Note: the PDK is modified. The flow below ran on ASAP7 with modified .lib files, in which the cells' delays, pin capacitances and power were randomly rescaled. The results are therefore not those of the original ASAP7. The other PDK files (.lef, .gds, wire RC) are unchanged.

### src/rtl/lc3_mon_pkg.sv
// Purpose: shared opcodes, core state codes, error codes and monitor FSM states.
// Latency: n/a (declarations only).
// Backpressure: n/a.
package lc3_mon_pkg;

   localparam logic [3:0] OP_BR  = 4'b0000;
   localparam logic [3:0] OP_ADD = 4'b0001;
   localparam logic [3:0] OP_LD  = 4'b0010;
   localparam logic [3:0] OP_ST  = 4'b0011;
   localparam logic [3:0] OP_JSR = 4'b0100;
   localparam logic [3:0] OP_AND = 4'b0101;
   localparam logic [3:0] OP_NOT = 4'b1001;
   localparam logic [3:0] OP_JMP = 4'b1100;

   localparam logic [4:0] CORE_IDLE   = 5'b00000;
   localparam logic [4:0] CORE_FET0   = 5'b00001;
   localparam logic [4:0] CORE_DECODE = 5'b00100;

   typedef enum logic [3:0] {
      ERR_NONE       = 4'd0,
      ERR_ILLEGAL_OP = 4'd1,
      ERR_NO_WR      = 4'd2,
      ERR_EXTRA_WR   = 4'd3,
      ERR_BAD_DR     = 4'd4,
      ERR_BAD_DATA   = 4'd5,
      ERR_BAD_ADDR   = 4'd6,
      ERR_BAD_PC     = 4'd7,
      ERR_TIMEOUT    = 4'd8
   } err_code_e;

   typedef enum logic [1:0] {
      MON_IDLE     = 2'd0,
      MON_WAIT_DEC = 2'd1,
      MON_CHECK    = 2'd2,
      MON_DONE     = 2'd3
   } mon_state_e;

endpackage

### src/rtl/lc3_mon_golden.sv
// Purpose: reference model producing expected write data, store address and next PC.
// Latency: purely combinational.
// Backpressure: none; inputs are the instruction context captured at decode.
module lc3_mon_golden
   import lc3_mon_pkg::*;
#(
   parameter int DATA_W = 16
) (
   input  logic [DATA_W-1:0] ir_i,
   input  logic [DATA_W-1:0] pc_i,
   input  logic [DATA_W-1:0] sr1_i,
   input  logic [DATA_W-1:0] sr2_i,
   input  logic [DATA_W-1:0] drv_i,
   input  logic              n_i,
   input  logic              z_i,
   input  logic              p_i,
   output logic [DATA_W-1:0] data_o,
   output logic [DATA_W-1:0] addr_o,
   output logic [DATA_W-1:0] pc_o
);

   logic [DATA_W-1:0] off5, off9, off11, op2;
   logic              taken;

   assign off5  = {{(DATA_W-5){ir_i[4]}}, ir_i[4:0]};
   assign off9  = {{(DATA_W-9){ir_i[8]}}, ir_i[8:0]};
   assign off11 = {{(DATA_W-11){ir_i[10]}}, ir_i[10:0]};
   assign op2   = ir_i[5] ? off5 : sr2_i;
   assign taken = (n_i & ir_i[11]) | (z_i & ir_i[10]) | (p_i & ir_i[9]);
   assign addr_o = pc_i + off9;

   // Expected data and next PC by opcode; pc is the already-incremented PC
   always_comb begin
      data_o = '0;
      pc_o   = pc_i;
      case (ir_i[15:12])
         OP_ADD: data_o = sr1_i + op2;
         OP_AND: data_o = sr1_i & op2;
         OP_NOT: data_o = ~sr1_i;
         OP_ST:  data_o = drv_i;
         OP_BR:  pc_o   = taken ? pc_i + off9 : pc_i;
         OP_JMP: pc_o   = sr1_i;
         OP_JSR: begin
            data_o = pc_i;
            pc_o   = pc_i + off11;
         end
         default: ;
      endcase
   end

endmodule

### src/rtl/lc3_retire_monitor.sv
// Purpose: shadows an LC-3 core and checks each retired instruction's writes and PC.
// Latency: errors/counts appear one cycle after the retiring FET0 (or the timeout cycle).
// Backpressure: none; passive observer. LC3_MON_HALT_EN adds a sticky halt_req output.
module lc3_retire_monitor
   import lc3_mon_pkg::*;
#(
   parameter int DATA_W   = 16,
   parameter int NUM_INST = 60,
   parameter int TIMEOUT  = 8,
   parameter int ERR_W    = 8
) (
   input  logic              clk,
   input  logic              rst,
   input  logic [4:0]        state,
   input  logic [DATA_W-1:0] ir,
   input  logic [DATA_W-1:0] pc,
   input  logic              n,
   input  logic              z,
   input  logic              p,
   input  logic              reg_we,
   input  logic [2:0]        reg_dr,
   input  logic [DATA_W-1:0] reg_wdata,
   input  logic              mem_we,
   input  logic [DATA_W-1:0] mem_addr,
   input  logic [DATA_W-1:0] mem_wdata,
   output logic [15:0]       inst_count,
   output logic [ERR_W-1:0]  err_count,
   output logic              err_pulse,
   output logic [3:0]        err_code,
   output logic              done
`ifdef LC3_MON_HALT_EN
   ,
   output logic              halt_req
`endif
);

   localparam int               TMO_W   = $clog2(TIMEOUT + 1);
   localparam logic [TMO_W-1:0] TMO_LIM = TMO_W'(TIMEOUT);
   localparam logic [15:0]      NUM_LIM = 16'(NUM_INST);

   mon_state_e        st_q, st_d;
   logic [DATA_W-1:0] shadow_q [8];
   logic [DATA_W-1:0] ir_q, pc_q, sr1_q, sr2_q, drv_q;
   logic              n_q, z_q, p_q;
   logic              rw_vld_q, mw_vld_q, xw_q;
   logic [2:0]        rw_dr_q;
   logic [DATA_W-1:0] rw_dat_q, mw_addr_q, mw_dat_q;
   logic [TMO_W-1:0]  tmo_cnt_q;
   logic [15:0]       inst_cnt_q, inst_cnt_d;
   logic [ERR_W-1:0]  err_cnt_q, err_cnt_d;
   logic              err_pulse_q;
   err_code_e         err_code_q, err_code_d, prio_code;
   logic              enter_chk, retire, tmo, err_fire;
   logic [DATA_W-1:0] exp_data, exp_addr, exp_pc;
   logic              need_rw, need_mw, chk_data, chk_pc, illegal;
   logic [2:0]        exp_dr;
   logic [7:0]        fail;

   lc3_mon_golden #(.DATA_W(DATA_W)) u_golden (
      .ir_i   (ir_q),
      .pc_i   (pc_q),
      .sr1_i  (sr1_q),
      .sr2_i  (sr2_q),
      .drv_i  (drv_q),
      .n_i    (n_q),
      .z_i    (z_q),
      .p_i    (p_q),
      .data_o (exp_data),
      .addr_o (exp_addr),
      .pc_o   (exp_pc)
   );

   // Monitor FSM next state; retire has priority over timeout in the same cycle
   always_comb begin
      st_d      = st_q;
      enter_chk = 1'b0;
      retire    = 1'b0;
      tmo       = 1'b0;
      case (st_q)
         MON_IDLE:     if (state == CORE_FET0) st_d = MON_WAIT_DEC;
         MON_WAIT_DEC: if (state == CORE_DECODE) begin
            st_d      = MON_CHECK;
            enter_chk = 1'b1;
         end
         MON_CHECK: begin
            if (state == CORE_FET0) begin
               retire = 1'b1;
               st_d   = (inst_cnt_d == NUM_LIM) ? MON_DONE : MON_WAIT_DEC;
            end else if (tmo_cnt_q == TMO_LIM) begin
               tmo  = 1'b1;
               st_d = MON_WAIT_DEC;
            end
         end
         default: st_d = MON_DONE;
      endcase
   end

   // Per-opcode expectations and the lowest-numbered failing error code
   always_comb begin
      need_rw  = 1'b0;
      need_mw  = 1'b0;
      chk_data = 1'b0;
      chk_pc   = 1'b0;
      illegal  = 1'b0;
      exp_dr   = ir_q[11:9];
      case (ir_q[15:12])
         OP_ADD, OP_AND, OP_NOT: begin
            need_rw  = 1'b1;
            chk_data = 1'b1;
         end
         OP_LD:          need_rw = 1'b1;
         OP_ST:          need_mw = 1'b1;
         OP_BR, OP_JMP:  chk_pc  = 1'b1;
         OP_JSR: begin
            need_rw  = 1'b1;
            chk_data = 1'b1;
            chk_pc   = 1'b1;
            exp_dr   = 3'd7;
         end
         default:        illegal = 1'b1;
      endcase
      fail               = '0;
      fail[ERR_ILLEGAL_OP] = illegal;
      fail[ERR_NO_WR]    = (need_rw && !rw_vld_q) || (need_mw && !mw_vld_q);
      fail[ERR_EXTRA_WR] = xw_q;
      fail[ERR_BAD_DR]   = need_rw && rw_vld_q && (rw_dr_q != exp_dr);
      fail[ERR_BAD_DATA] = (chk_data && rw_vld_q && (rw_dat_q != exp_data)) ||
                           (need_mw && mw_vld_q && (mw_dat_q != exp_data));
      fail[ERR_BAD_ADDR] = need_mw && mw_vld_q && (mw_addr_q != exp_addr);
      fail[ERR_BAD_PC]   = chk_pc && (pc != exp_pc);
      prio_code = ERR_NONE;
      for (int i = 7; i >= 1; i--) begin
         if (fail[i]) prio_code = err_code_e'(4'(i));
      end
      err_fire   = (retire && (fail != '0)) || tmo;
      err_code_d = tmo ? ERR_TIMEOUT : prio_code;
      inst_cnt_d = inst_cnt_q + 16'(retire);
      err_cnt_d  = (err_fire && (err_cnt_q != '1)) ? err_cnt_q + ERR_W'(1) : err_cnt_q;
   end

   // FSM state register
   always_ff @(posedge clk or posedge rst) begin
      if (rst) st_q <= MON_IDLE;
      else     st_q <= st_d;
   end

   // Shadow register file follows every core register write
   always_ff @(posedge clk or posedge rst) begin
      if (rst) begin
         for (int i = 0; i < 8; i++) shadow_q[i] <= '0;
      end else if (reg_we) begin
         shadow_q[reg_dr] <= reg_wdata;
      end
   end

   // Capture context at decode; log first reg/mem write and flag repeats during CHECK
   always_ff @(posedge clk or posedge rst) begin
      if (rst) begin
         ir_q      <= '0;
         pc_q      <= '0;
         sr1_q     <= '0;
         sr2_q     <= '0;
         drv_q     <= '0;
         n_q       <= 1'b0;
         z_q       <= 1'b0;
         p_q       <= 1'b0;
         rw_vld_q  <= 1'b0;
         mw_vld_q  <= 1'b0;
         xw_q      <= 1'b0;
         rw_dr_q   <= '0;
         rw_dat_q  <= '0;
         mw_addr_q <= '0;
         mw_dat_q  <= '0;
         tmo_cnt_q <= '0;
      end else if (enter_chk) begin
         ir_q      <= ir;
         pc_q      <= pc;
         sr1_q     <= shadow_q[ir[8:6]];
         sr2_q     <= shadow_q[ir[2:0]];
         drv_q     <= shadow_q[ir[11:9]];
         n_q       <= n;
         z_q       <= z;
         p_q       <= p;
         rw_vld_q  <= 1'b0;
         mw_vld_q  <= 1'b0;
         xw_q      <= 1'b0;
         tmo_cnt_q <= '0;
      end else if (st_q == MON_CHECK && !retire && !tmo) begin
         tmo_cnt_q <= tmo_cnt_q + TMO_W'(1);
         if (reg_we) begin
            if (rw_vld_q) xw_q <= 1'b1;
            else begin
               rw_vld_q <= 1'b1;
               rw_dr_q  <= reg_dr;
               rw_dat_q <= reg_wdata;
            end
         end
         if (mem_we) begin
            if (mw_vld_q) xw_q <= 1'b1;
            else begin
               mw_vld_q  <= 1'b1;
               mw_addr_q <= mem_addr;
               mw_dat_q  <= mem_wdata;
            end
         end
      end
   end

   // Retire count, saturating error count, one-cycle error strobe, last error code
   always_ff @(posedge clk or posedge rst) begin
      if (rst) begin
         inst_cnt_q  <= '0;
         err_cnt_q   <= '0;
         err_pulse_q <= 1'b0;
         err_code_q  <= ERR_NONE;
      end else begin
         inst_cnt_q  <= inst_cnt_d;
         err_cnt_q   <= err_cnt_d;
         err_pulse_q <= err_fire;
         if (err_fire) err_code_q <= err_code_d;
      end
   end

   assign inst_count = inst_cnt_q;
   assign err_count  = err_cnt_q;
   assign err_pulse  = err_pulse_q;
   assign err_code   = err_code_q;
   assign done       = (st_q == MON_DONE);

`ifdef LC3_MON_HALT_EN
   logic halt_q;

   // Halt request latches on the first detected error until reset
   always_ff @(posedge clk or posedge rst) begin
      if (rst)           halt_q <= 1'b0;
      else if (err_fire) halt_q <= 1'b1;
   end

   assign halt_req = halt_q;
`else
   // Without the halt option the monitor only reports; it never stops the core.
`endif

endmodule

### config.mk
export PLATFORM = asap7
export DESIGN_NAME = lc3_retire_monitor
export DESIGN_NICKNAME = d
export VERILOG_FILES = /design/src/rtl/lc3_mon_pkg.sv /design/src/rtl/lc3_mon_golden.sv /design/src/rtl/lc3_retire_monitor.sv
export SDC_FILE = /design/constraint.sdc
export NUM_CORES = 1
export LEC_CHECK = 0
export BUFFER_PORTS_ARGS = -buffer_cell BUFx2_ASAP7_75t_R
export CAP_MARGIN = 30
export CORE_ASPECT_RATIO = 0.75
export CORE_MARGIN = 3
export CORE_UTILIZATION = 55
export CORNER = TC
export CTS_BUF_LIST = BUFx8_ASAP7_75t_R
export DETAILED_ROUTE_END_ITERATION = 7
export PLACE_DENSITY = 0.82
export SYNTH_ARGS = -nofsm -noshare
export SYNTH_HDL_FRONTEND = slang
export SYNTH_HIERARCHICAL = 1
export SYNTH_MINIMUM_KEEP_SIZE = 0
export SYNTH_SLANG_ARGS = --single-unit
export TC_NLDM_LIB_FILES = /design/modified/asap7sc7p5t_AO_RVT_TT_nldm_211120.lib /design/modified/asap7sc7p5t_INVBUF_RVT_TT_nldm_220122.lib /design/modified/asap7sc7p5t_OA_RVT_TT_nldm_211120.lib /design/modified/asap7sc7p5t_SIMPLE_RVT_TT_nldm_211120.lib /design/modified/asap7sc7p5t_SEQ_RVT_TT_nldm_220123.lib
### constraint.sdc
# times in ps, capacitances in fF
create_clock -name clk -period 520 [get_ports clk]
set_input_delay 52 -clock clk [delete_from_list [all_inputs] [get_ports clk]]
set_output_delay 52 -clock clk [all_outputs]
set_load 10 [all_outputs]
### asap7_excerpts/config.mk
# From asap7/config.mk (excerpt)
# The design's config.mk overrides what is set with ?=.
export DONT_USE_CELLS          = *x1p*_ASAP7* *xp*_ASAP7*
export DONT_USE_CELLS          += SDF* ICG*
export IO_PLACER_H             ?= M4
export IO_PLACER_V             ?= M5
export MIN_ROUTING_LAYER       ?= M2
export MIN_CLK_ROUTING_LAYER   ?= M4
export MAX_ROUTING_LAYER       ?= M7
### asap7_excerpts/tech.lef
# From asap7/lef/asap7_tech_1x_201209.lef (excerpt)
LAYER M2
  TYPE ROUTING ;
  DIRECTION HORIZONTAL ;
  WIDTH 0.018 ;
  PITCH 0.045 0.036 ;
END M2
LAYER M3
  TYPE ROUTING ;
  DIRECTION VERTICAL ;
  PITCH 0.036 ;
  WIDTH 0.018 ;
END M3
LAYER M4
  TYPE ROUTING ;
  DIRECTION HORIZONTAL ;
  PITCH 0.048 ;
  WIDTH 0.024 ;
END M4
LAYER M5
  TYPE ROUTING ;
  DIRECTION VERTICAL ;
  PITCH 0.048 ;
  WIDTH 0.024 ;
END M5
LAYER M6
  TYPE ROUTING ;
  DIRECTION HORIZONTAL ;
  PITCH 0.064 ;
  WIDTH 0.032 ;
END M6
LAYER M7
  TYPE ROUTING ;
  DIRECTION VERTICAL ;
  PITCH 0.064 ;
  WIDTH 0.032 ;
  TYPE ROUTING ;
  DIRECTION VERTICAL ;
END M7
# From asap7/lef/asap7sc7p5t_28_R_1x_220121a.lef (excerpt)
SITE asap7sc7p5t
  CLASS CORE ;
  SIZE 0.054 BY 0.270 ;
END asap7sc7p5t
### asap7_excerpts/setRC.tcl
# From asap7/setRC.tcl (excerpt)
# Resistance in kohm and capacitance in fF, per um of wire. Final timing uses extracted values instead.
set_layer_rc -layer M2 -resistance 4.62311E-02 -capacitance 1.84542E-01
set_layer_rc -layer M3 -resistance 3.63251E-02 -capacitance 1.53955E-01
set_layer_rc -layer M4 -resistance 2.03083E-02 -capacitance 1.89434E-01
set_layer_rc -layer M5 -resistance 1.93005E-02 -capacitance 1.71593E-01
set_layer_rc -layer M6 -resistance 1.18619E-02 -capacitance 1.76146E-01
set_layer_rc -layer M7 -resistance 1.25311E-02 -capacitance 1.47030E-01
set_wire_rc -signal -resistance 3.23151E-02 -capacitance 1.73323E-01
set_wire_rc -clock -resistance 5.13971E-02 -capacitance 1.44549E-01
### asap7_excerpts/modified/cells.lib
/* modified .lib (not the original values) */
/* Excerpt of the modified library that the flow read. Cells: for some kinds of gate, the type with
   the most instances after synthesis (run 1). It also covers part of the worst setup path after
   synthesis (run 1). Some of that path's arcs have their delay table, with only the index points
   near the path's slews and loads. Where several tables fit an arc's edges, the slowest sets its
   delay; tables that set no delay on this path are left out. The other tables are samples, cut to
   their first index points. Units and nominal conditions, the same in each file, are given once.
   Everything else is left out. */
/* /design/modified/asap7sc7p5t_AO_RVT_TT_nldm_211120.lib (modified) */
library (asap7sc7p5t_AO_RVT_TT_nldm_211120) {
  delay_model : table_lookup;
  capacitive_load_unit (1,ff);
  leakage_power_unit : "1pW";
  time_unit : "1ps";
  voltage_unit : "1V";
  nom_voltage : 0.7;
  lu_table_template (delay_template_7x7_x1) {
    variable_1 : input_net_transition;
    variable_2 : total_output_net_capacitance;
  }
  cell (AO21x1_ASAP7_75t_R) {
    area : 0.08748;
    leakage_power () {
      value : 59.4532;
    }
    pin (Y) {
      direction : output;
      function : "(A1 * A2) + (B)";
    }
    pin (A1) {
      direction : input;
      capacitance : 0.572706;
    }
    pin (A2) {
      direction : input;
      capacitance : 0.587121;
    }
    pin (B) {
      direction : input;
      capacitance : 0.587859;
    }
  }
  cell (AO221x1_ASAP7_75t_R) {
    area : 0.1458;
    pin (Y) {
      direction : output;
      function : "(A1 * A2) + (B1 * B2) + (C)";
      timing () {
        related_pin : "B1";
        timing_sense : positive_unate;
        timing_type : combinational;
        when : "(A1 * !A2 * B2 * !C)";
        cell_rise (delay_template_7x7_x1) {
          index_1 ("5, 10");
          index_2 ("1.44, 2.88, 5.76");
          values ( \
            "23.8534, 29.6042, 40.1118", \
            "25.1194, 30.8682, 41.3806" \
          );
        }
      }
    }
    pin (A1) {
      direction : input;
      capacitance : 0.486067;
    }
    pin (A2) {
      direction : input;
      capacitance : 0.450734;
    }
    pin (B1) {
      direction : input;
      capacitance : 0.533371;
    }
    pin (B2) {
      direction : input;
      capacitance : 0.499503;
    }
    pin (C) {
      direction : input;
      capacitance : 0.496108;
    }
  }
}
/* /design/modified/asap7sc7p5t_INVBUF_RVT_TT_nldm_220122.lib (modified) */
library (asap7sc7p5t_INVBUF_RVT_TT_nldm_211120) {
  lu_table_template (delay_template_7x7_x1) {
    variable_1 : input_net_transition;
    variable_2 : total_output_net_capacitance;
  }
  cell (BUFx2_ASAP7_75t_R) {
    area : 0.0729;
    leakage_power () {
      value : 120.055;
    }
    pin (Y) {
      direction : output;
      function : "A";
    }
    pin (A) {
      direction : input;
      capacitance : 0.454137;
    }
  }
  cell (BUFx3_ASAP7_75t_R) {
    area : 0.08748;
    pin (Y) {
      direction : output;
      function : "A";
      timing () {
        related_pin : "A";
        timing_sense : positive_unate;
        timing_type : combinational;
        cell_fall (delay_template_7x7_x1) {
          index_1 ("10, 20");
          index_2 ("5.76, 11.52");
          values ( \
            "17.0265, 21.6973", \
            "19.581, 24.1333" \
          );
        }
      }
    }
    pin (A) {
      direction : input;
      capacitance : 0.535152;
    }
  }
  cell (INVx1_ASAP7_75t_R) {
    area : 0.04374;
    leakage_power () {
      value : 21.9983;
    }
    pin (Y) {
      direction : output;
      function : "!A";
      timing () {
        related_pin : "A";
        timing_sense : negative_unate;
        timing_type : combinational;
        cell_rise (delay_template_7x7_x1) {
          index_1 ("10, 20, 40");
          index_2 ("0.72, 1.44, 2.88, 5.76");
          values ( \
            "5.74158, 7.66649, 11.4265, 18.9671", \
            "7.65151, 10.0773, 13.9686, 21.422", \
            "10.3553, 13.6611, 18.6358, 26.3749" \
          );
        }
      }
    }
    pin (A) {
      direction : input;
      capacitance : 0.619928;
    }
  }
}
/* /design/modified/asap7sc7p5t_OA_RVT_TT_nldm_211120.lib (modified) */
library (asap7sc7p5t_OA_RVT_TT_nldm_211120) {
  lu_table_template (delay_template_7x7_x1) {
    variable_1 : input_net_transition;
    variable_2 : total_output_net_capacitance;
  }
  power_lut_template (power_template_7x7_x1) {
    variable_1 : input_transition_time;
    variable_2 : total_output_net_capacitance;
  }
  cell (OA211x2_ASAP7_75t_R) {
    area : 0.11664;
    pin (Y) {
      direction : output;
      function : "(A1 * B * C) + (A2 * B * C)";
      timing () {
        related_pin : "A2";
        timing_sense : positive_unate;
        timing_type : combinational;
        cell_rise (delay_template_7x7_x1) {
          index_1 ("20, 40");
          index_2 ("1.44, 2.88, 5.76");
          values ( \
            "18.5942, 21.1789, 25.4507", \
            "22.0771, 24.6271, 28.9097" \
          );
        }
      }
    }
    pin (A1) {
      direction : input;
      capacitance : 0.629639;
    }
    pin (A2) {
      direction : input;
      capacitance : 0.666811;
    }
    pin (B) {
      direction : input;
      capacitance : 0.508017;
    }
    pin (C) {
      direction : input;
      capacitance : 0.521746;
    }
  }
  cell (OA21x2_ASAP7_75t_R) {
    area : 0.10206;
    leakage_power () {
      value : 99.5803;
    }
    pin (Y) {
      direction : output;
      function : "(A1 * B) + (A2 * B)";
      internal_power () {
        related_pin : "B";
        when : "(!A1 * A2)";
        rise_power (power_template_7x7_x1) {
          index_1 ("5, 10");
          index_2 ("1.44, 2.88");
          values ( \
            "0.187079, 0.196119", \
            "0.183091, 0.191859" \
          );
        }
      }
    }
    pin (A1) {
      direction : input;
      capacitance : 0.715542;
    }
    pin (A2) {
      direction : input;
      capacitance : 0.754509;
    }
    pin (B) {
      direction : input;
      capacitance : 0.738724;
    }
  }
}
/* /design/modified/asap7sc7p5t_SIMPLE_RVT_TT_nldm_211120.lib (modified) */
library (asap7sc7p5t_SIMPLE_RVT_TT_nldm_211120) {
  lu_table_template (delay_template_7x7_x1) {
    variable_1 : input_net_transition;
    variable_2 : total_output_net_capacitance;
  }
  power_lut_template (power_template_7x7_x1) {
    variable_1 : input_transition_time;
    variable_2 : total_output_net_capacitance;
  }
  cell (AND2x2_ASAP7_75t_R) {
    area : 0.08748;
    pin (Y) {
      direction : output;
      function : "(A * B)";
      timing () {
        related_pin : "B";
        timing_sense : positive_unate;
        timing_type : combinational;
        cell_fall (delay_template_7x7_x1) {
          index_1 ("10, 20, 40");
          index_2 ("1.44, 2.88");
          values ( \
            "21.3188, 24.5238", \
            "25.1037, 28.2878", \
            "31.7576, 35.0522" \
          );
        }
      }
    }
    pin (A) {
      direction : input;
      capacitance : 0.454326;
    }
    pin (B) {
      direction : input;
      capacitance : 0.494743;
    }
  }
  cell (AND3x1_ASAP7_75t_R) {
    area : 0.08748;
    leakage_power () {
      value : 80.608;
    }
    pin (Y) {
      direction : output;
      function : "(A * B * C)";
    }
    pin (A) {
      direction : input;
      capacitance : 0.55437;
    }
    pin (B) {
      direction : input;
      capacitance : 0.519834;
    }
    pin (C) {
      direction : input;
      capacitance : 0.519153;
    }
  }
  cell (MAJx2_ASAP7_75t_R) {
    area : 0.13122;
    leakage_power () {
      value : 84.5556;
    }
    pin (Y) {
      direction : output;
      function : "(A * B) + (A * C) + (B * C)";
      timing () {
        related_pin : "C";
        timing_sense : positive_unate;
        timing_type : combinational;
        when : "(!A * B)";
        cell_fall (delay_template_7x7_x1) {
          index_1 ("5, 10");
          index_2 ("1.44, 2.88, 5.76");
          values ( \
            "19.7849, 22.3774, 26.6513", \
            "20.971, 23.5667, 27.8399" \
          );
        }
      }
    }
    pin (A) {
      direction : input;
      capacitance : 0.561761;
    }
    pin (B) {
      direction : input;
      capacitance : 1.06005;
    }
    pin (C) {
      direction : input;
      capacitance : 0.901469;
    }
  }
  cell (NAND2x1_ASAP7_75t_R) {
    area : 0.08748;
    leakage_power () {
      value : 47.4425;
    }
    pin (Y) {
      direction : output;
      function : "(!A) + (!B)";
      timing () {
        related_pin : "A";
        timing_sense : negative_unate;
        timing_type : combinational;
        cell_rise (delay_template_7x7_x1) {
          index_1 ("5, 10, 20");
          index_2 ("0.72, 1.44");
          values ( \
            "6.74512, 8.67185", \
            "7.86013, 9.8501", \
            "10.238, 12.1904" \
          );
        }
      }
      internal_power () {
        related_pin : "B";
        rise_power (power_template_7x7_x1) {
          index_1 ("5, 10");
          index_2 ("0.72, 1.44, 2.88");
          values ( \
            "0.292781, 0.304428, 0.313861", \
            "0.281263, 0.290388, 0.300943" \
          );
        }
      }
    }
    pin (A) {
      direction : input;
      capacitance : 1.00999;
    }
    pin (B) {
      direction : input;
      capacitance : 1.01014;
    }
  }
  cell (NOR2x1_ASAP7_75t_R) {
    area : 0.08748;
    leakage_power () {
      value : 45.1345;
    }
    pin (Y) {
      direction : output;
      function : "(!A * !B)";
      timing () {
        related_pin : "A";
        timing_sense : negative_unate;
        timing_type : combinational;
        cell_rise (delay_template_7x7_x1) {
          index_1 ("5, 10, 20");
          index_2 ("0.72, 1.44, 2.88");
          values ( \
            "9.49606, 12.3667, 18.0219", \
            "11.0345, 13.9278, 19.6124", \
            "13.4771, 16.6966, 22.4117" \
          );
        }
      }
    }
    pin (A) {
      direction : input;
      capacitance : 0.971319;
    }
    pin (B) {
      direction : input;
      capacitance : 0.986665;
    }
  }
  cell (OR3x1_ASAP7_75t_R) {
    area : 0.08748;
    leakage_power () {
      value : 66.187;
    }
    pin (Y) {
      direction : output;
      function : "(A) + (B) + (C)";
    }
    pin (A) {
      direction : input;
      capacitance : 0.597424;
    }
    pin (B) {
      direction : input;
      capacitance : 0.558593;
    }
    pin (C) {
      direction : input;
      capacitance : 0.558881;
    }
  }
  cell (OR5x1_ASAP7_75t_R) {
    area : 0.11664;
    pin (Y) {
      direction : output;
      function : "(A) + (B) + (C) + (D) + (E)";
      timing () {
        related_pin : "A";
        timing_sense : positive_unate;
        timing_type : combinational;
        cell_fall (delay_template_7x7_x1) {
          index_1 ("5, 10");
          index_2 ("0.72, 1.44");
          values ( \
            "25.0288, 28.12", \
            "25.5647, 28.6497" \
          );
        }
      }
    }
    pin (A) {
      direction : input;
      capacitance : 0.521828;
    }
    pin (B) {
      direction : input;
      capacitance : 0.474364;
    }
    pin (C) {
      direction : input;
      capacitance : 0.472686;
    }
    pin (D) {
      direction : input;
      capacitance : 0.473322;
    }
    pin (E) {
      direction : input;
      capacitance : 0.511003;
    }
  }
  cell (TIEHIx1_ASAP7_75t_R) {
    area : 0.04374;
    leakage_power () {
      value : 0.464721;
    }
    pin (H) {
      direction : output;
      function : "1";
    }
  }
  cell (XNOR2x2_ASAP7_75t_R) {
    area : 0.16038;
    leakage_power () {
      value : 184.499;
    }
    pin (Y) {
      direction : output;
      function : "(A * B) + (!A * !B)";
      timing () {
        related_pin : "B";
        timing_sense : negative_unate;
        timing_type : combinational;
        when : "!A";
        cell_fall (delay_template_7x7_x1) {
          index_1 ("10, 20, 40");
          index_2 ("1.44, 2.88");
          values ( \
            "33.1202, 36.4872", \
            "35.5615, 38.9512", \
            "39.2105, 42.5957" \
          );
        }
      }
    }
    pin (A) {
      direction : input;
      capacitance : 0.904569;
    }
    pin (B) {
      direction : input;
      capacitance : 0.874524;
    }
  }
}
/* /design/modified/asap7sc7p5t_SEQ_RVT_TT_nldm_220123.lib (modified) */
library (asap7sc7p5t_SEQ_RVT_TT_nldm_220123) {
  lu_table_template (delay_template_7x7) {
    variable_1 : input_net_transition;
    variable_2 : total_output_net_capacitance;
  }
  power_lut_template (passive_power_template_7x1) {
    variable_1 : input_transition_time;
  }
  cell (DFFASRHQNx1_ASAP7_75t_R) {
    area : 0.37908;
    leakage_power () {
      value : 121.193;
    }
    pin (QN) {
      direction : output;
      function : "IQN";
      timing () {
        related_pin : "CLK";
        timing_sense : non_unate;
        timing_type : rising_edge;
        cell_fall (delay_template_7x7) {
          index_1 ("5, 10");
          index_2 ("0.72, 1.44, 2.88");
          values ( \
            "54.9321, 61.0397, 70.5769", \
            "56.7292, 62.8508, 72.3927" \
          );
        }
      }
    }
    pin (CLK) {
      direction : input;
      capacitance : 0.439754;
      internal_power () {
        when : "(!D * !RESETN * !SETN * !QN)";
        rise_power (passive_power_template_7x1) {
          index_1 ("5, 10, 20");
          values ( \
            "0.392511, 0.388239, 0.381065" \
          );
        }
      }
    }
    pin (D) {
      direction : input;
      capacitance : 0.533595;
    }
    pin (RESETN) {
      direction : input;
      capacitance : 0.7028;
    }
    pin (SETN) {
      direction : input;
      capacitance : 1.02548;
    }
    ff (IQN,IQNN) {
      clear : "!SETN";
      clocked_on : "CLK";
      next_state : "!D";
      preset : "!RESETN";
    }
  }
}
# results with the modified .lib
### The excerpt's cells in the synthesized netlist (run 1)

Cells by type
* NAND2x1: count 397, area 34.730 um^2
* DFFASRHQNx1: count 300, area 113.724 um^2
* INVx1: count 230, area 10.060 um^2
* OA21x2: count 223, area 22.759 um^2
* OA211x2: count 216, area 25.194 um^2
* BUFx2: count 187, area 13.632 um^2
* OR3x1: count 118, area 10.323 um^2
* AO21x1: count 107, area 9.360 um^2
* XNOR2x2: count 90, area 14.434 um^2
* AND3x1: count 72, area 6.299 um^2
* AND2x2: count 58, area 5.074 um^2
* AO221x1: count 33, area 4.811 um^2
* NOR2x1: count 30, area 2.624 um^2
* MAJx2: count 15, area 1.968 um^2
* OR5x1: count 14, area 1.633 um^2
* BUFx3: count 5, area 0.437 um^2
* TIEHIx1: count 1, area 0.044 um^2
* other types (32): count 266, area 35.677 um^2
* total: count 2362, area 312.785 um^2

### Cell delays on the worst setup path before layout (run 1)

OpenSTA, ideal clock, no wires.

* kind: register to register
* clock arrival at the launching flip-flop: 0.0 ps

Arc by arc
* DFFASRHQNx1: pins CLK to QN, transitions rise to fall, slew at the input 0.0 ps, output load 0.62 fF, arc delay 52.3 ps, arrival at the output 52.3 ps
* INVx1: pins A to Y, transitions fall to rise, slew at the input 21.3 ps, output load 2.01 fF, arc delay 11.9 ps, arrival at the output 64.2 ps
* BUFx4f: pins A to Y, transitions rise to rise, slew at the input 14.9 ps, output load 7.74 fF, arc delay 17.6 ps, arrival at the output 81.8 ps
* INVx2: pins A to Y, transitions rise to fall, slew at the input 14.7 ps, output load 5.05 fF, arc delay 9.9 ps, arrival at the output 91.7 ps
* BUFx3: pins A to Y, transitions fall to fall, slew at the input 12.8 ps, output load 6.22 fF, arc delay 18.1 ps, arrival at the output 109.8 ps
* AO21x1: pins A1 to Y, transitions fall to fall, slew at the input 12.9 ps, output load 4.89 fF, arc delay 33.1 ps, arrival at the output 142.9 ps
* AND2x2: pins B to Y, transitions fall to fall, slew at the input 32.6 ps, output load 1.40 fF, arc delay 29.2 ps, arrival at the output 172.1 ps
* FAx1: pins CI to CON, transitions fall to rise, slew at the input 10.7 ps, output load 1.40 fF, arc delay 18.8 ps, arrival at the output 190.9 ps
* INVx1: pins A to Y, transitions rise to fall, slew at the input 33.4 ps, output load 0.56 fF, arc delay 7.5 ps, arrival at the output 198.4 ps
* MAJx2: pins A to Y, transitions fall to fall, slew at the input 7.9 ps, output load 0.90 fF, arc delay 18.5 ps, arrival at the output 216.9 ps
* MAJx2: pins C to Y, transitions fall to fall, slew at the input 7.6 ps, output load 1.97 fF, arc delay 21.4 ps, arrival at the output 238.3 ps
* AO21x1: pins A1 to Y, transitions fall to fall, slew at the input 10.3 ps, output load 1.98 fF, arc delay 23.4 ps, arrival at the output 261.7 ps
* AO21x1: pins A1 to Y, transitions fall to fall, slew at the input 16.0 ps, output load 0.90 fF, arc delay 21.2 ps, arrival at the output 283.0 ps
* XOR2x2: pins B to Y, transitions fall to rise, slew at the input 9.9 ps, output load 0.53 fF, arc delay 29.6 ps, arrival at the output 312.6 ps
* AO221x1: pins B1 to Y, transitions rise to rise, slew at the input 8.3 ps, output load 1.75 fF, arc delay 25.9 ps, arrival at the output 338.5 ps
* XNOR2x2: pins B to Y, transitions rise to fall, slew at the input 19.7 ps, output load 0.57 fF, arc delay 33.4 ps, arrival at the output 371.9 ps
* OR4x1: pins D to Y, transitions fall to fall, slew at the input 8.6 ps, output load 0.52 fF, arc delay 24.7 ps, arrival at the output 396.6 ps
* OR5x1: pins A to Y, transitions fall to fall, slew at the input 8.6 ps, output load 1.42 fF, arc delay 28.4 ps, arrival at the output 425.0 ps
* OAI21x1: pins A1 to Y, transitions fall to rise, slew at the input 14.6 ps, output load 3.11 fF, arc delay 14.2 ps, arrival at the output 439.1 ps
* AND5x2: pins C to Y, transitions rise to rise, slew at the input 21.5 ps, output load 3.79 fF, arc delay 48.4 ps, arrival at the output 487.5 ps
* OA211x2: pins A2 to Y, transitions rise to rise, slew at the input 27.5 ps, output load 0.94 fF, arc delay 19.0 ps, arrival at the output 506.6 ps
* AO31x2: pins B to Y, transitions rise to rise, slew at the input 8.1 ps, output load 0.53 fF, arc delay 19.2 ps, arrival at the output 525.8 ps

* data arrival time: 525.8 ps
* data required time: 500.3 ps
* path slack: -25.5 ps

# results with the modified .lib
==> metrics.txt, run 1 <==
Final Hold Violating Endpoints=0; Antenna diodes=0; First-pass DRT Iterations=4; Final Slew Violations=0; grt M3 use=0.199; Tot GR Track Use=0.108; post-synthesis sequential area ratio=0.364; switching pwr=~0.0016 W; pwr dens=13700 mW/mm^2; design internal power=between 0.003 and 0.004 W; Global Route M4 Usage=0.0559; Detail Route Antenna Nets=0; CP startpoint kind=flip-flop; cell taking the most area after synthesis=DFFASRHQNx1; setup TNS=0 ps; num rows=75; WL final=between 8000 and 9000 um; Layout area overhead=10.7%; I/O Pins=around 130; switching share of power=0.340; Post-synth top flop=DFFASRHQNx1; IO Port Bufs=around 120; worst hold margin=about 4.2 ps; CORE AREA=around 560 sq um; CTS clock-pin slew for the worst setup and hold paths=12 ps; initial core utilization=0.562; sequential share of power=0.321; leak pwr=approximately 150 nW; largest net degree at the start of global routing=approximately 130; YS warnings=33; clk_skew=4.22 ps; Worst Tran Pin Value=around 260 ps; final setup fails=0; worst vdd ir=slightly above 7 mV; synthesized flop and latch total=300; GPL Wtd Cong=about 0.64; clock sinks=300; fillers=around 2800; H-Tree Depth=2; number of global-route vias before repair=between 20000 and 25000; post-detail-place hpwl=a little under 6000 um; status=finished, final reports clean; 1st-iter DRT viols=975; syn_area_per_cell=0.132 sq um; unrepaired setup endpoints after global routing=yes; fin util=0.622; Die Ht=26.7 um; CTS max path bufs=3; Remaining Overflow, GRT=0; TritonCTS clock tree=done; Clk Latency, worst-skew pair=58 ps; FFs w/ async S/R, synth=1.00; clk root buf=BUFx8; chip width=between 30 and 40 um; f_max=1930 MHz; Inserted Clock Buffers=40; total power=roughly 0.0047 W; max_cap viols=0; Mapped Cells=around 2400; Via-to-Cell Ratio=~8.4; Tmin final=just over 500 ps; Wirelength per Cell=between 2 and 3 um; Min-Delay Path Class=in -> reg; part of the power in the clock network=0.120; first-pass GRT wire length=around 12000 um; Comb pwr share=0.559; post-layout net count=2825; CP Class=reg -> reg; Synth top area share=0.364; post-synthesis cell area=313 sq um; routed via count=24800; maximum fanout along the worst path=4; Tcrit/Tclk final=0.999; kind of end point of the critical path=flip-flop; Worst EP required=~560 ps; drt drc=0; footprint of the multi-input gates=175 sq um; share of layout cells above drive strength 1=0.377; unique cell type count in the Yosys netlist=around 50; die area=approximately 890 sq um; top post-synthesis cells by area=DFFASRHQNx1 36%, NAND2x1 11%, OA211x2 8.1%, OA21x2 7.3%, XNOR2x2 4.6%; FF+latch area=~110 sq um; Rel. slew slack=0.191; Top Usage Layer GRT=M2; Arr. time, crit path=556 ps; GR Layer Usage M2=0.251
-- cell families after synthesis --
| kind of cell | Yosys count | share of synthesized area |
|---|---|---|
| flops | 300 | 0.364 |
| other cells | 1 | 0.000140 |
| fa+ha+maj | 17 | 0.00760 |
| xor+xnor | 143 | 0.0738 |
| buf+inv | 428 | 0.0790 |
| simple gates | 798 | 0.230 |
| compound gates | 675 | 0.246 |
-- critical path, stage by stage (launching register included) --
cell         delay (ps)
DFFASRHQNx1          57
INVx1                16
BUFx3                18
INVx5                 5
AO21x2               21
AND2x4               21
FAx1                 19
INVx1                 9
MAJx2                18
MAJx2                21
AO21x2               24
AO21x1               25
XOR2x2               34
AO221x1              27
XNOR2x2              35
OR4x1                22
OR5x1                32
OAI21x1              13
BUFx3                17
AND3x1               25
AO21x1               19
AO31x2               19
-- flip-flops by register name (all words and copies together), names as in the netlist, 2 cells and up --
signal and flops:
drv_q 16, mw_addr_q 16, shadow_q 128, mw_dat_q 16
pc_q 16, sr2_q 16, rw_dat_q 16, inst_count 16
rw_dr_q 3, tmo_cnt_q 4, err_code 4, sr1_q 16
err_count 8, st_q 2, ir_q 16
-- synthesized netlist by cell type (3+ instances only) --
master       instances
OA211x2            216
AO32x1               9
AO21x1             107
AND4x1              11
OAI21x1             15
OA21x2             223
NAND2x1            397
OR2x2               54
NAND3x1              6
OR5x1               14
AND3x1              72
AND5x1               7
OA22x2               4
XNOR2x2             90
BUFx3                5
NOR2x1              30
AOI211x1             4
AOI21x1             14
OR4x2                3
AO211x2              5
XOR2x2              43
AO31x2              11
AO222x2             16
XNOR2x1              6
OR3x1              118
AND2x2              58
DFFASRHQNx1        300
AO221x1             33
AO22x1              10
XOR2x1               4
MAJx2               15
BUFx2              187
OR4x1               23
INVx1              230
INVx2                3
-- repair_timing --
item / 4_1_cts / 5_1_grt
setup buffers: 2 / 20
hold buffers: 0 / 1
gates resized for setup: 2 / 10
setup endpoints to repair: 8 / 11
pin swaps: 1 / 22
hold endpoints to repair: 0 / 2
-- per-stage QoR --
stage                     std cells  setup WS [ps]  area [sq um]
after global routing           2947          -6.59           346
after CTS                      2925          -1.80           343
final                          2947          0.712           346
after detailed placement       2850          -4.24           333
after global placement         2848          -1.10           333
after floorplan                2661          -8.41           326
-- cell type report --
class                   count  area share
multi-input cells        1633       0.506
well taps                 188      0.0158
clock buffers              46      0.0232
repair buffers            220      0.0548
flip-flops and latches    300       0.328
tie cells                 300      0.0379
inverters                 233      0.0298
clock inverters            27     0.00438
-- power groups by stage --
stage,Clock [W],Sequential [W],Combinational (W)
2_1_floorplan,0,0.00150,0.00223
3_3_place_gp,0,0.00153,0.00248
3_5_place_dp,0,0.00153,0.00251
4_1_cts,0.000566,0.00152,0.00253
5_1_grt,0.000592,0.00153,0.00271
6_report,0.000566,0.00152,0.00265
-- cells in the final DEF, fill, tap and decap left out, types with 5 or more instances in the layout --
master and n:
AO221x1 32, AND2x2 53, AND3x1 72, AOI21x1 14, INVx2 12, OAI21x1 15
MAJx2 15, OR3x1 118, XNOR2x2 90, AO32x1 9, DFFASRHQNx1 300, XOR2x2 43
BUFx3 80, NAND2x1 397, AO21x1 103, AO211x2 5, AND5x1 5, AO222x2 16
AO22x1 10, BUFx2 125, OA211x2 216, AO21x2 6, AO31x2 11, OR5x1 14
NOR2x1 30, BUFx8 46, OR4x1 22, BUFx6f 11, TIEHIx1 300, AND2x4 5
XNOR2x1 6, OA21x2 223, NAND3x1 5, AND4x1 11, OR2x2 54, INVx1 242
-- path summary, 6_finish.rpt --
| path | startpoint | end | slack [ps] | depth (start not counted) |
|---|---|---|---|---|
| min in group asynchronous | rst | inst_count[12] | 5 | 3 |
| hold / removal | mem_addr[9] | mw_addr_q[9] | 4 | 2 |
| setup / recovery | ir_q[5] | err_code[1] | 0.7 | 21 |
| max in group asynchronous | rst | mw_addr_q[7] | 324 | 5 |
| hold reg to reg | err_code[3] | err_code[3] | 57 | 1 |
| setup reg to reg | ir_q[5] | err_code[1] | 0.7 | 21 |
-- routing by layer --
layer,routed length (um),vias to the layer above,part of all wire
M7,8,-,0.00095
M6,7,4,0.00083
M5,336,10,0.040
M4,1670,286,0.20
M3,3720,2585,0.44
M2,2700,13400,0.32
M1,-,8519,-
No activity file was read; power rests on OpenSTA's default activity.
==> inputs of run 2 (changes only) <==
--- a/config.mk
+++ b/config.mk
@@ -13,7 +13,7 @@
 export CORNER = TC
 export CTS_BUF_LIST = BUFx8_ASAP7_75t_R
 export DETAILED_ROUTE_END_ITERATION = 7
-export PLACE_DENSITY = 0.82
+export PLACE_DENSITY = 0.79
 export SYNTH_ARGS = -nofsm -noshare
 export SYNTH_HDL_FRONTEND = slang
 export SYNTH_HIERARCHICAL = 1
==> constraint.sdc (replaced) <==
# times in ps, capacitances in fF
create_clock -name clk -period 640 [get_ports clk]
set_input_delay 64 -clock clk [delete_from_list [all_inputs] [get_ports clk]]
set_output_delay 64 -clock clk [all_outputs]
set_load 10 [all_outputs]
# results with the modified .lib
==> run 2 against run 1 <==
Against the previous run: critical path depth shrank 2; global-route usage down 0.24 points; combinational power is 25% lower; clock power decreased by 16%; routed wire length is 3.0% lower; first-iteration DRC count is 2.3% lower; sequential power decreased by 18%; total power fell by 22%; sequential share of layout area increased by 0.64 points; sequential cell count is the same; register-to-register slack improved by 42 ps; core utilization fell by 1.2 points.
==> metrics.txt, run 2 (same netlist as run 1, synthesis figures left out) <==
first-pass GRT wire length=12100 um (-2.3%); chip width=33.5 um (unchanged); initial core utilization=0.562 (unchanged); CTS clock-pin slew for the worst setup and hold paths=12 ps (about the same); CP Class=reg -> reg; Worst Tran Pin Value=261 ps (+1.99 ps); CP dominant cell by count=AO21x1; Biggest register=shadow_q; leak pwr=146 nW (-5.4%); Arr. time, crit path=634 ps (+78 ps); Clk Latency, worst-skew pair=58 ps (about the same); Final Slew Violations=0 (unchanged); pwr dens=10900 mW/mm^2 (-20%); Finished Layout Cells=2878 (-2.3%); worst vdd ir=5.53 mV (-22%); CTS resizes=0 (-2); clk_skew=4.66 ps (+0.435 ps); H-Tree Depth=2 (unchanged); IO Port Bufs=124 (unchanged); final setup fails=0 (unchanged); setup bufs post-CTS=0 (-2); CORE AREA=557 sq um (unchanged); clock sinks=300 (unchanged); drt drc=0 (unchanged); kind of end point of the critical path=flip-flop; Wirelength per Cell=2.84 um (-0.71%); WL final=8190 um (-3.0%); setup ws final=42.7 ps (+42.0 ps); routed via count=24100 (-2.7%); Rel. slew slack=0.185 (-0.00621); setup TNS=0 ps (unchanged); Crit Reg-Reg Endpoint=err_code[0]; Tcrit/Tclk final=0.933 (-0.0654); share of layout cells above drive strength 1=0.358 (-0.0182); Die Ht=26.7 um (unchanged); CP startpoint kind=flip-flop; post-detail-place hpwl=5740 um (-2.9%); die area=894 sq um (unchanged); Remaining Overflow, GRT=0 (unchanged); post-layout net count=2759 (-2.3%); CP delay by family, top=compound AO/OA/AOI/OAI gates; 1st-iter DRT viols=953 (-2.3%); Tmin final=597 ps (+78.0 ps); worst path cell trace=INVx1 > INVx2 > AO21x1 > AND2x2 > FAx1 > INVx1 > MAJx2 > MAJx2 > AO21x1 > AO21x1 > XOR2x2 > AO221x1 > XNOR2x2 > OR4x1 > OR5x1 > OAI21x1 > AND5x2 > OA211x2 > AO31x2; Layout area overhead=8.62%; Detail Route Antenna Nets=0 (unchanged); cts hold-fix bufs=0 (unchanged); Inserted Clock Buffers=41 (+2.5%); Reg2Reg Depth=19 (-9.5%); worst hold margin=7.43 ps (+3.26 ps); clk root buf=BUFx8; max_cap viols=0 (unchanged); Via-to-Cell Ratio=8.38 (-0.36%); unrepaired setup endpoints after global routing=no; DP Cell Count=2805 (-1.6%); First-pass DRT Iterations=4 (unchanged); number of global-route vias before repair=20800 (-2.6%); Place WS=56.6 ps (+60.8 ps); num rows=75 (unchanged); Worst EP required=677 ps (+120 ps); commonest non-fill, non-tap cells in the layout=397 x NAND2x1, 300 x DFFASRHQNx1, 300 x TIEHIx1; largest net degree at the start of global routing=134 (+5.5%); status=finished, final reports clean; Antenna diodes=0 (unchanged); CP peak stage delay=57 ps (about the same); GPL Wtd Cong=0.625 (-2.2%); Tot GR Track Use=0.106 (-0.00241); slowest stage cell, crit path=DFFASRHQNx1; maximum fanout along the worst path=18 (+14); f_max=1670 MHz (-13%); Final Hold Violating Endpoints=0 (unchanged); fin area=340 sq um (-1.9%); Min-Delay Path Class=in -> async; Cell Area, Placed=329 sq um (-1.3%); WP buf/inv=3 (-2); CTS max path bufs=3 (unchanged); R2R Setup Slk=43 ps (+42 ps); commonest non-fill, non-tap cell in the layout=NAND2x1; I/O Pins=125 (unchanged); critical path depth=19 (-9.5%); TritonCTS clock tree=done; Largest register FFs=128 (unchanged); r2r startpoint=ir_q[5]
==> run 2: changes by cell type in the layout (fill, tap and decap cells not counted), sizes merged <==
| cell | previous run | this run |
|---|---|---|
| INV | 260 | 253 |
| BUF | 266 | 204 |
==> run 2: metal layers <==
layer  vias up  wire length, um  global-route usage
M7           -                0                   0
M6           0                0                   0
M5           0              322              0.0271
M4         248             1450              0.0420
M3        2296             3620               0.194
M2       13200             2800               0.257
M1        8385                -                   -
==> run 2: per-stage QoR <==
stage           util  power, W
2_1_floorplan      -   0.00303
3_3_place_gp   0.590   0.00318
3_5_place_dp   0.591   0.00320
4_1_cts        0.609   0.00368
5_1_grt        0.610   0.00379
6_report       0.610   0.00371
==> run 2: report_power, final <==
group	total, W	switching, W	internal (W)
registers	0.00124	0.000138	0.00110
logic	0.00199	0.000913	0.00108
clock network	0.000478	0.000203	0.000276
total	0.00371	0.00125	0.00245
==> run 2: worst max path at each step <==
stage                       start           to  slack, ps
after global routing      ir_q[5]  err_code[0]         26
final                     ir_q[5]  err_code[0]         43
after CTS                 ir_q[5]  err_code[0]         53
after global placement    ir_q[5]  err_code[1]         64
after floorplan               rst     drv_q[0]         64
after detailed placement  ir_q[5]  err_code[0]         57
==> run 2: final cells by class <==
| cell class | count | area (sq um) |
|---|---|---|
| Tap cell | 188 | 5.48 |
| Fill cell | 2856 | 217 |
| Sequential cell | 300 | 114 |
| Clock buffer | 51 | 8.92 |
| Tie cell | 300 | 13.1 |
| Multi-Input combinational cell | 1633 | 174 |
| Clock inverter | 20 | 1.11 |
| Timing Repair Buffer | 153 | 12.8 |
| Inverter | 233 | 10.3 |
==> run 2: worst reg2reg max path: stages (launching register included) <==
cell and delay [ps]:
DFFASRHQNx1 57, INVx1 33, INVx2 30, AO21x1 43, AND2x2 31, FAx1 21
INVx1 8, MAJx2 19, MAJx2 22, AO21x1 26, AO21x1 29, XOR2x2 34
AO221x1 28, XNOR2x2 35, OR4x1 22, OR5x1 29, OAI21x1 19, AND5x2 51
OA211x2 20, AO31x2 20
==> inputs of run 3 (changes only) <==
--- a/config.mk
+++ b/config.mk
@@ -14,6 +14,7 @@
 export CTS_BUF_LIST = BUFx8_ASAP7_75t_R
 export DETAILED_ROUTE_END_ITERATION = 7
 export PLACE_DENSITY = 0.79
+export REMOVE_ABC_BUFFERS = 1
 export SYNTH_ARGS = -nofsm -noshare
 export SYNTH_HDL_FRONTEND = slang
 export SYNTH_HIERARCHICAL = 1
# results with the modified .lib
==> run 3 against run 2 <==
Against the previous run: the flow now finishes with violations (slew limit); highest routed layer is now M6; critical endpoint unchanged; via count fell by 0.33%; count of clock-buffer cells in the layout is 1 higher; worst hold slack worse by 3.9 ps.
==> metrics.txt, run 3 (same netlist as run 1, synthesis figures left out) <==
setup TNS=0 ps (unchanged); Via-to-Cell Ratio=8.34 (-0.50%); routed via count=24000 (-0.33%); f_max=1680 MHz (+0.61%); part of the power in the clock network=0.132 (+0.003); largest net degree at the start of global routing=120 (-10%); first-pass GRT wire length=12000 um (-0.40%); Remaining Overflow, GRT=0 (unchanged); CORE AREA=557 sq um (unchanged); r2r startpoint=ir_q[5]; Final Slew Violations=19 (+19); Wirelength per Cell=2.80 um (-1.6%); kind of end point of the critical path=flip-flop; unrepaired setup endpoints after global routing=no; worst vdd ir=5.34 mV (-3.4%); Tcrit/Tclk final=0.928 (-0.00569); IO Port Bufs=124 (unchanged); Detail Route Antenna Nets=0 (unchanged); setup bufs post-CTS=0 (unchanged); chip width=33.5 um (unchanged); 1st-iter DRT viols=656 (-31%); WL M3=3740 um (+3.3%); Antenna diodes=0 (unchanged); wire length on M4=1370 um (-5.4%); Tot GR Track Use=0.105 (-0.00128); max_cap viols=0 (unchanged); switching pwr=0.00125 W (about the same); initial core utilization=0.562 (unchanged); clk_skew=4.74 ps (+0.0806 ps); R2R Setup Slk=46 ps (+4 ps); CTS resizes=0 (unchanged); WL final=8070 um (-1.4%); drt drc=0 (unchanged); num rows=75 (unchanged); fillers=2833 (-0.81%); Clk Latency, worst-skew pair=59 ps (about the same); Comb pwr share=0.535 (-0.002); Biggest register=shadow_q; number of global-route vias before repair=20900 (+0.47%); First-pass DRT Iterations=5 (+1); Rel. slew slack=-0.00583 (-0.190); failing checks=slew limit; maximum fanout along the worst path=18 (unchanged); switching share of power=0.337 (-0.000571); CP startpoint kind=flip-flop; CP Class=reg -> reg; Arr. time, crit path=631 ps (-3 ps); clk root buf=BUFx8; sequential share of power=0.333 (about the same); post-detail-place hpwl=5690 um (-0.78%); length of routed wiring on M2=2660 um (-4.8%); Reg2Reg Depth=19 (unchanged); pwr dens=10900 mW/mm^2 (about the same); Min-Delay Path Class=in -> async; Worst Tran Pin Value=322 ps (+60.9 ps); leak pwr=144 nW (-1.0%); design internal power=0.00246 W (+0.21%); status=finished, violations left; H-Tree Depth=2 (unchanged); cts hold-fix bufs=0 (unchanged); I/O Pins=125 (unchanged); CTS clock-pin slew for the worst setup and hold paths=10 ps (-2 ps); Final Hold Violating Endpoints=0 (unchanged); Largest register FFs=128 (unchanged); TritonCTS clock tree=done; Place WS=56.5 ps (-0.0937 ps); CTS max path bufs=3 (unchanged); commonest non-fill, non-tap cells in the layout=397 x NAND2x1, 300 x DFFASRHQNx1, 300 x TIEHIx1; Inserted Clock Buffers=41 (unchanged); final setup fails=0 (unchanged); GPL Wtd Cong=0.647 (+3.6%); Worst EP required=677 ps (about the same); post-layout net count=2760 (+0.036%); share of layout cells above drive strength 1=0.359 (+0.000448); Crit Reg-Reg Endpoint=err_code[0]; clock sinks=300 (unchanged); Worst Setup EP=err_code[0]; die area=894 sq um (unchanged); Layout area overhead=8.66% (about the same); commonest non-fill, non-tap cell in the layout=NAND2x1; setup ws final=46.3 ps (+3.64 ps); Die Ht=26.7 um (unchanged); critical path startpoint=ir_q[5]; Tmin final=594 ps (-3.64 ps)
run 3: cell count changes in the layout (fill, tap and decap cells not counted):
cell	previous run	this run
BUFx8	51	52
BUFx6f	6	4
INVx1	239	241
INVx2	8	10
BUFx3	19	25
BUFx12f	1	0
INVx3	4	2
INVx4	2	1
CKINVDCx5p33	0	2
BUFx16f	3	1
run 3: power by group through the flow:
stage | Clock (W) | Combinational, W | Sequential (W)
global route | 0.000513 | 0.00204 | 0.00125
finish | 0.000489 | 0.00199 | 0.00124
detailed placement | 0 | 0.00196 | 0.00125
global placement | 0 | 0.00193 | 0.00124
floorplan | 0 | 0.00172 | 0.00123
CTS | 0.000491 | 0.00196 | 0.00124
run 3: how the worst min path moves through the flow:
stage,slack [ps],to,depth (start not counted)
finish,4,inst_count[1],2
global route,13,mw_dat_q[7],2
CTS,13,mw_addr_q[11],2
detailed placement,59,err_code[3],1
global placement,57,err_code[3],1
floorplan,55,err_code[3],1
run 3: metrics by stage:
| stage | total power [W] | utilization | std cells | hold slack [ps] | instance area (sq um) |
|---|---|---|---|---|---|
| 6_report | 0.00371 | 0.611 | 2883 | 3.54 | 340 |
| 5_1_grt | 0.00380 | 0.611 | 2883 | 12.5 | 340 |
| 4_1_cts | 0.00369 | 0.610 | 2882 | 12.9 | 340 |
| 3_5_place_dp | 0.00320 | 0.591 | 2807 | 58.8 | 329 |
| 3_3_place_gp | 0.00318 | 0.591 | 2807 | 56.9 | 329 |
| 2_1_floorplan | 0.00296 | - | 2466 | 54.8 | 311 |
run 3: critical path: stages, from the launching register on:
cell and delay, ps:
DFFASRHQNx1 56, INVx1 33, INVx2 30, AO21x1 42, AND2x2 31, FAx1 20, INVx1 8, MAJx2 19
MAJx2 22, AO21x1 25, AO21x1 23, XOR2x2 30, AO221x1 27, XNOR2x2 34, OR4x1 25, OR5x1 32
OAI21x1 18, AND5x2 51, OA211x2 20, AO31x2 20
run 3: routing by layer:
metal / track usage / vias up / part of all wire
M1: - / 8391 / -
M2: 0.249 / 13000 / 0.33
M3: 0.203 / 2371 / 0.46
M4: 0.0345 / 235 / 0.17
M5: 0.0257 / 2 / 0.037
M6: 0 / 0 / 0.00012
M7: 0 / - / 0
run 3: layout make-up:
class                           count  area, sq um  share of cell area
Sequential cell                   300          114               0.335
Clock inverter                     23         1.72             0.00506
Timing Repair Buffer              154         12.1              0.0357
Clock buffer                       52         9.10              0.0268
Tap cell                          188         5.48              0.0161
Multi-Input combinational cell   1633          174               0.513
Inverter                          233         10.3              0.0302
Tie cell                          300         13.1              0.0386
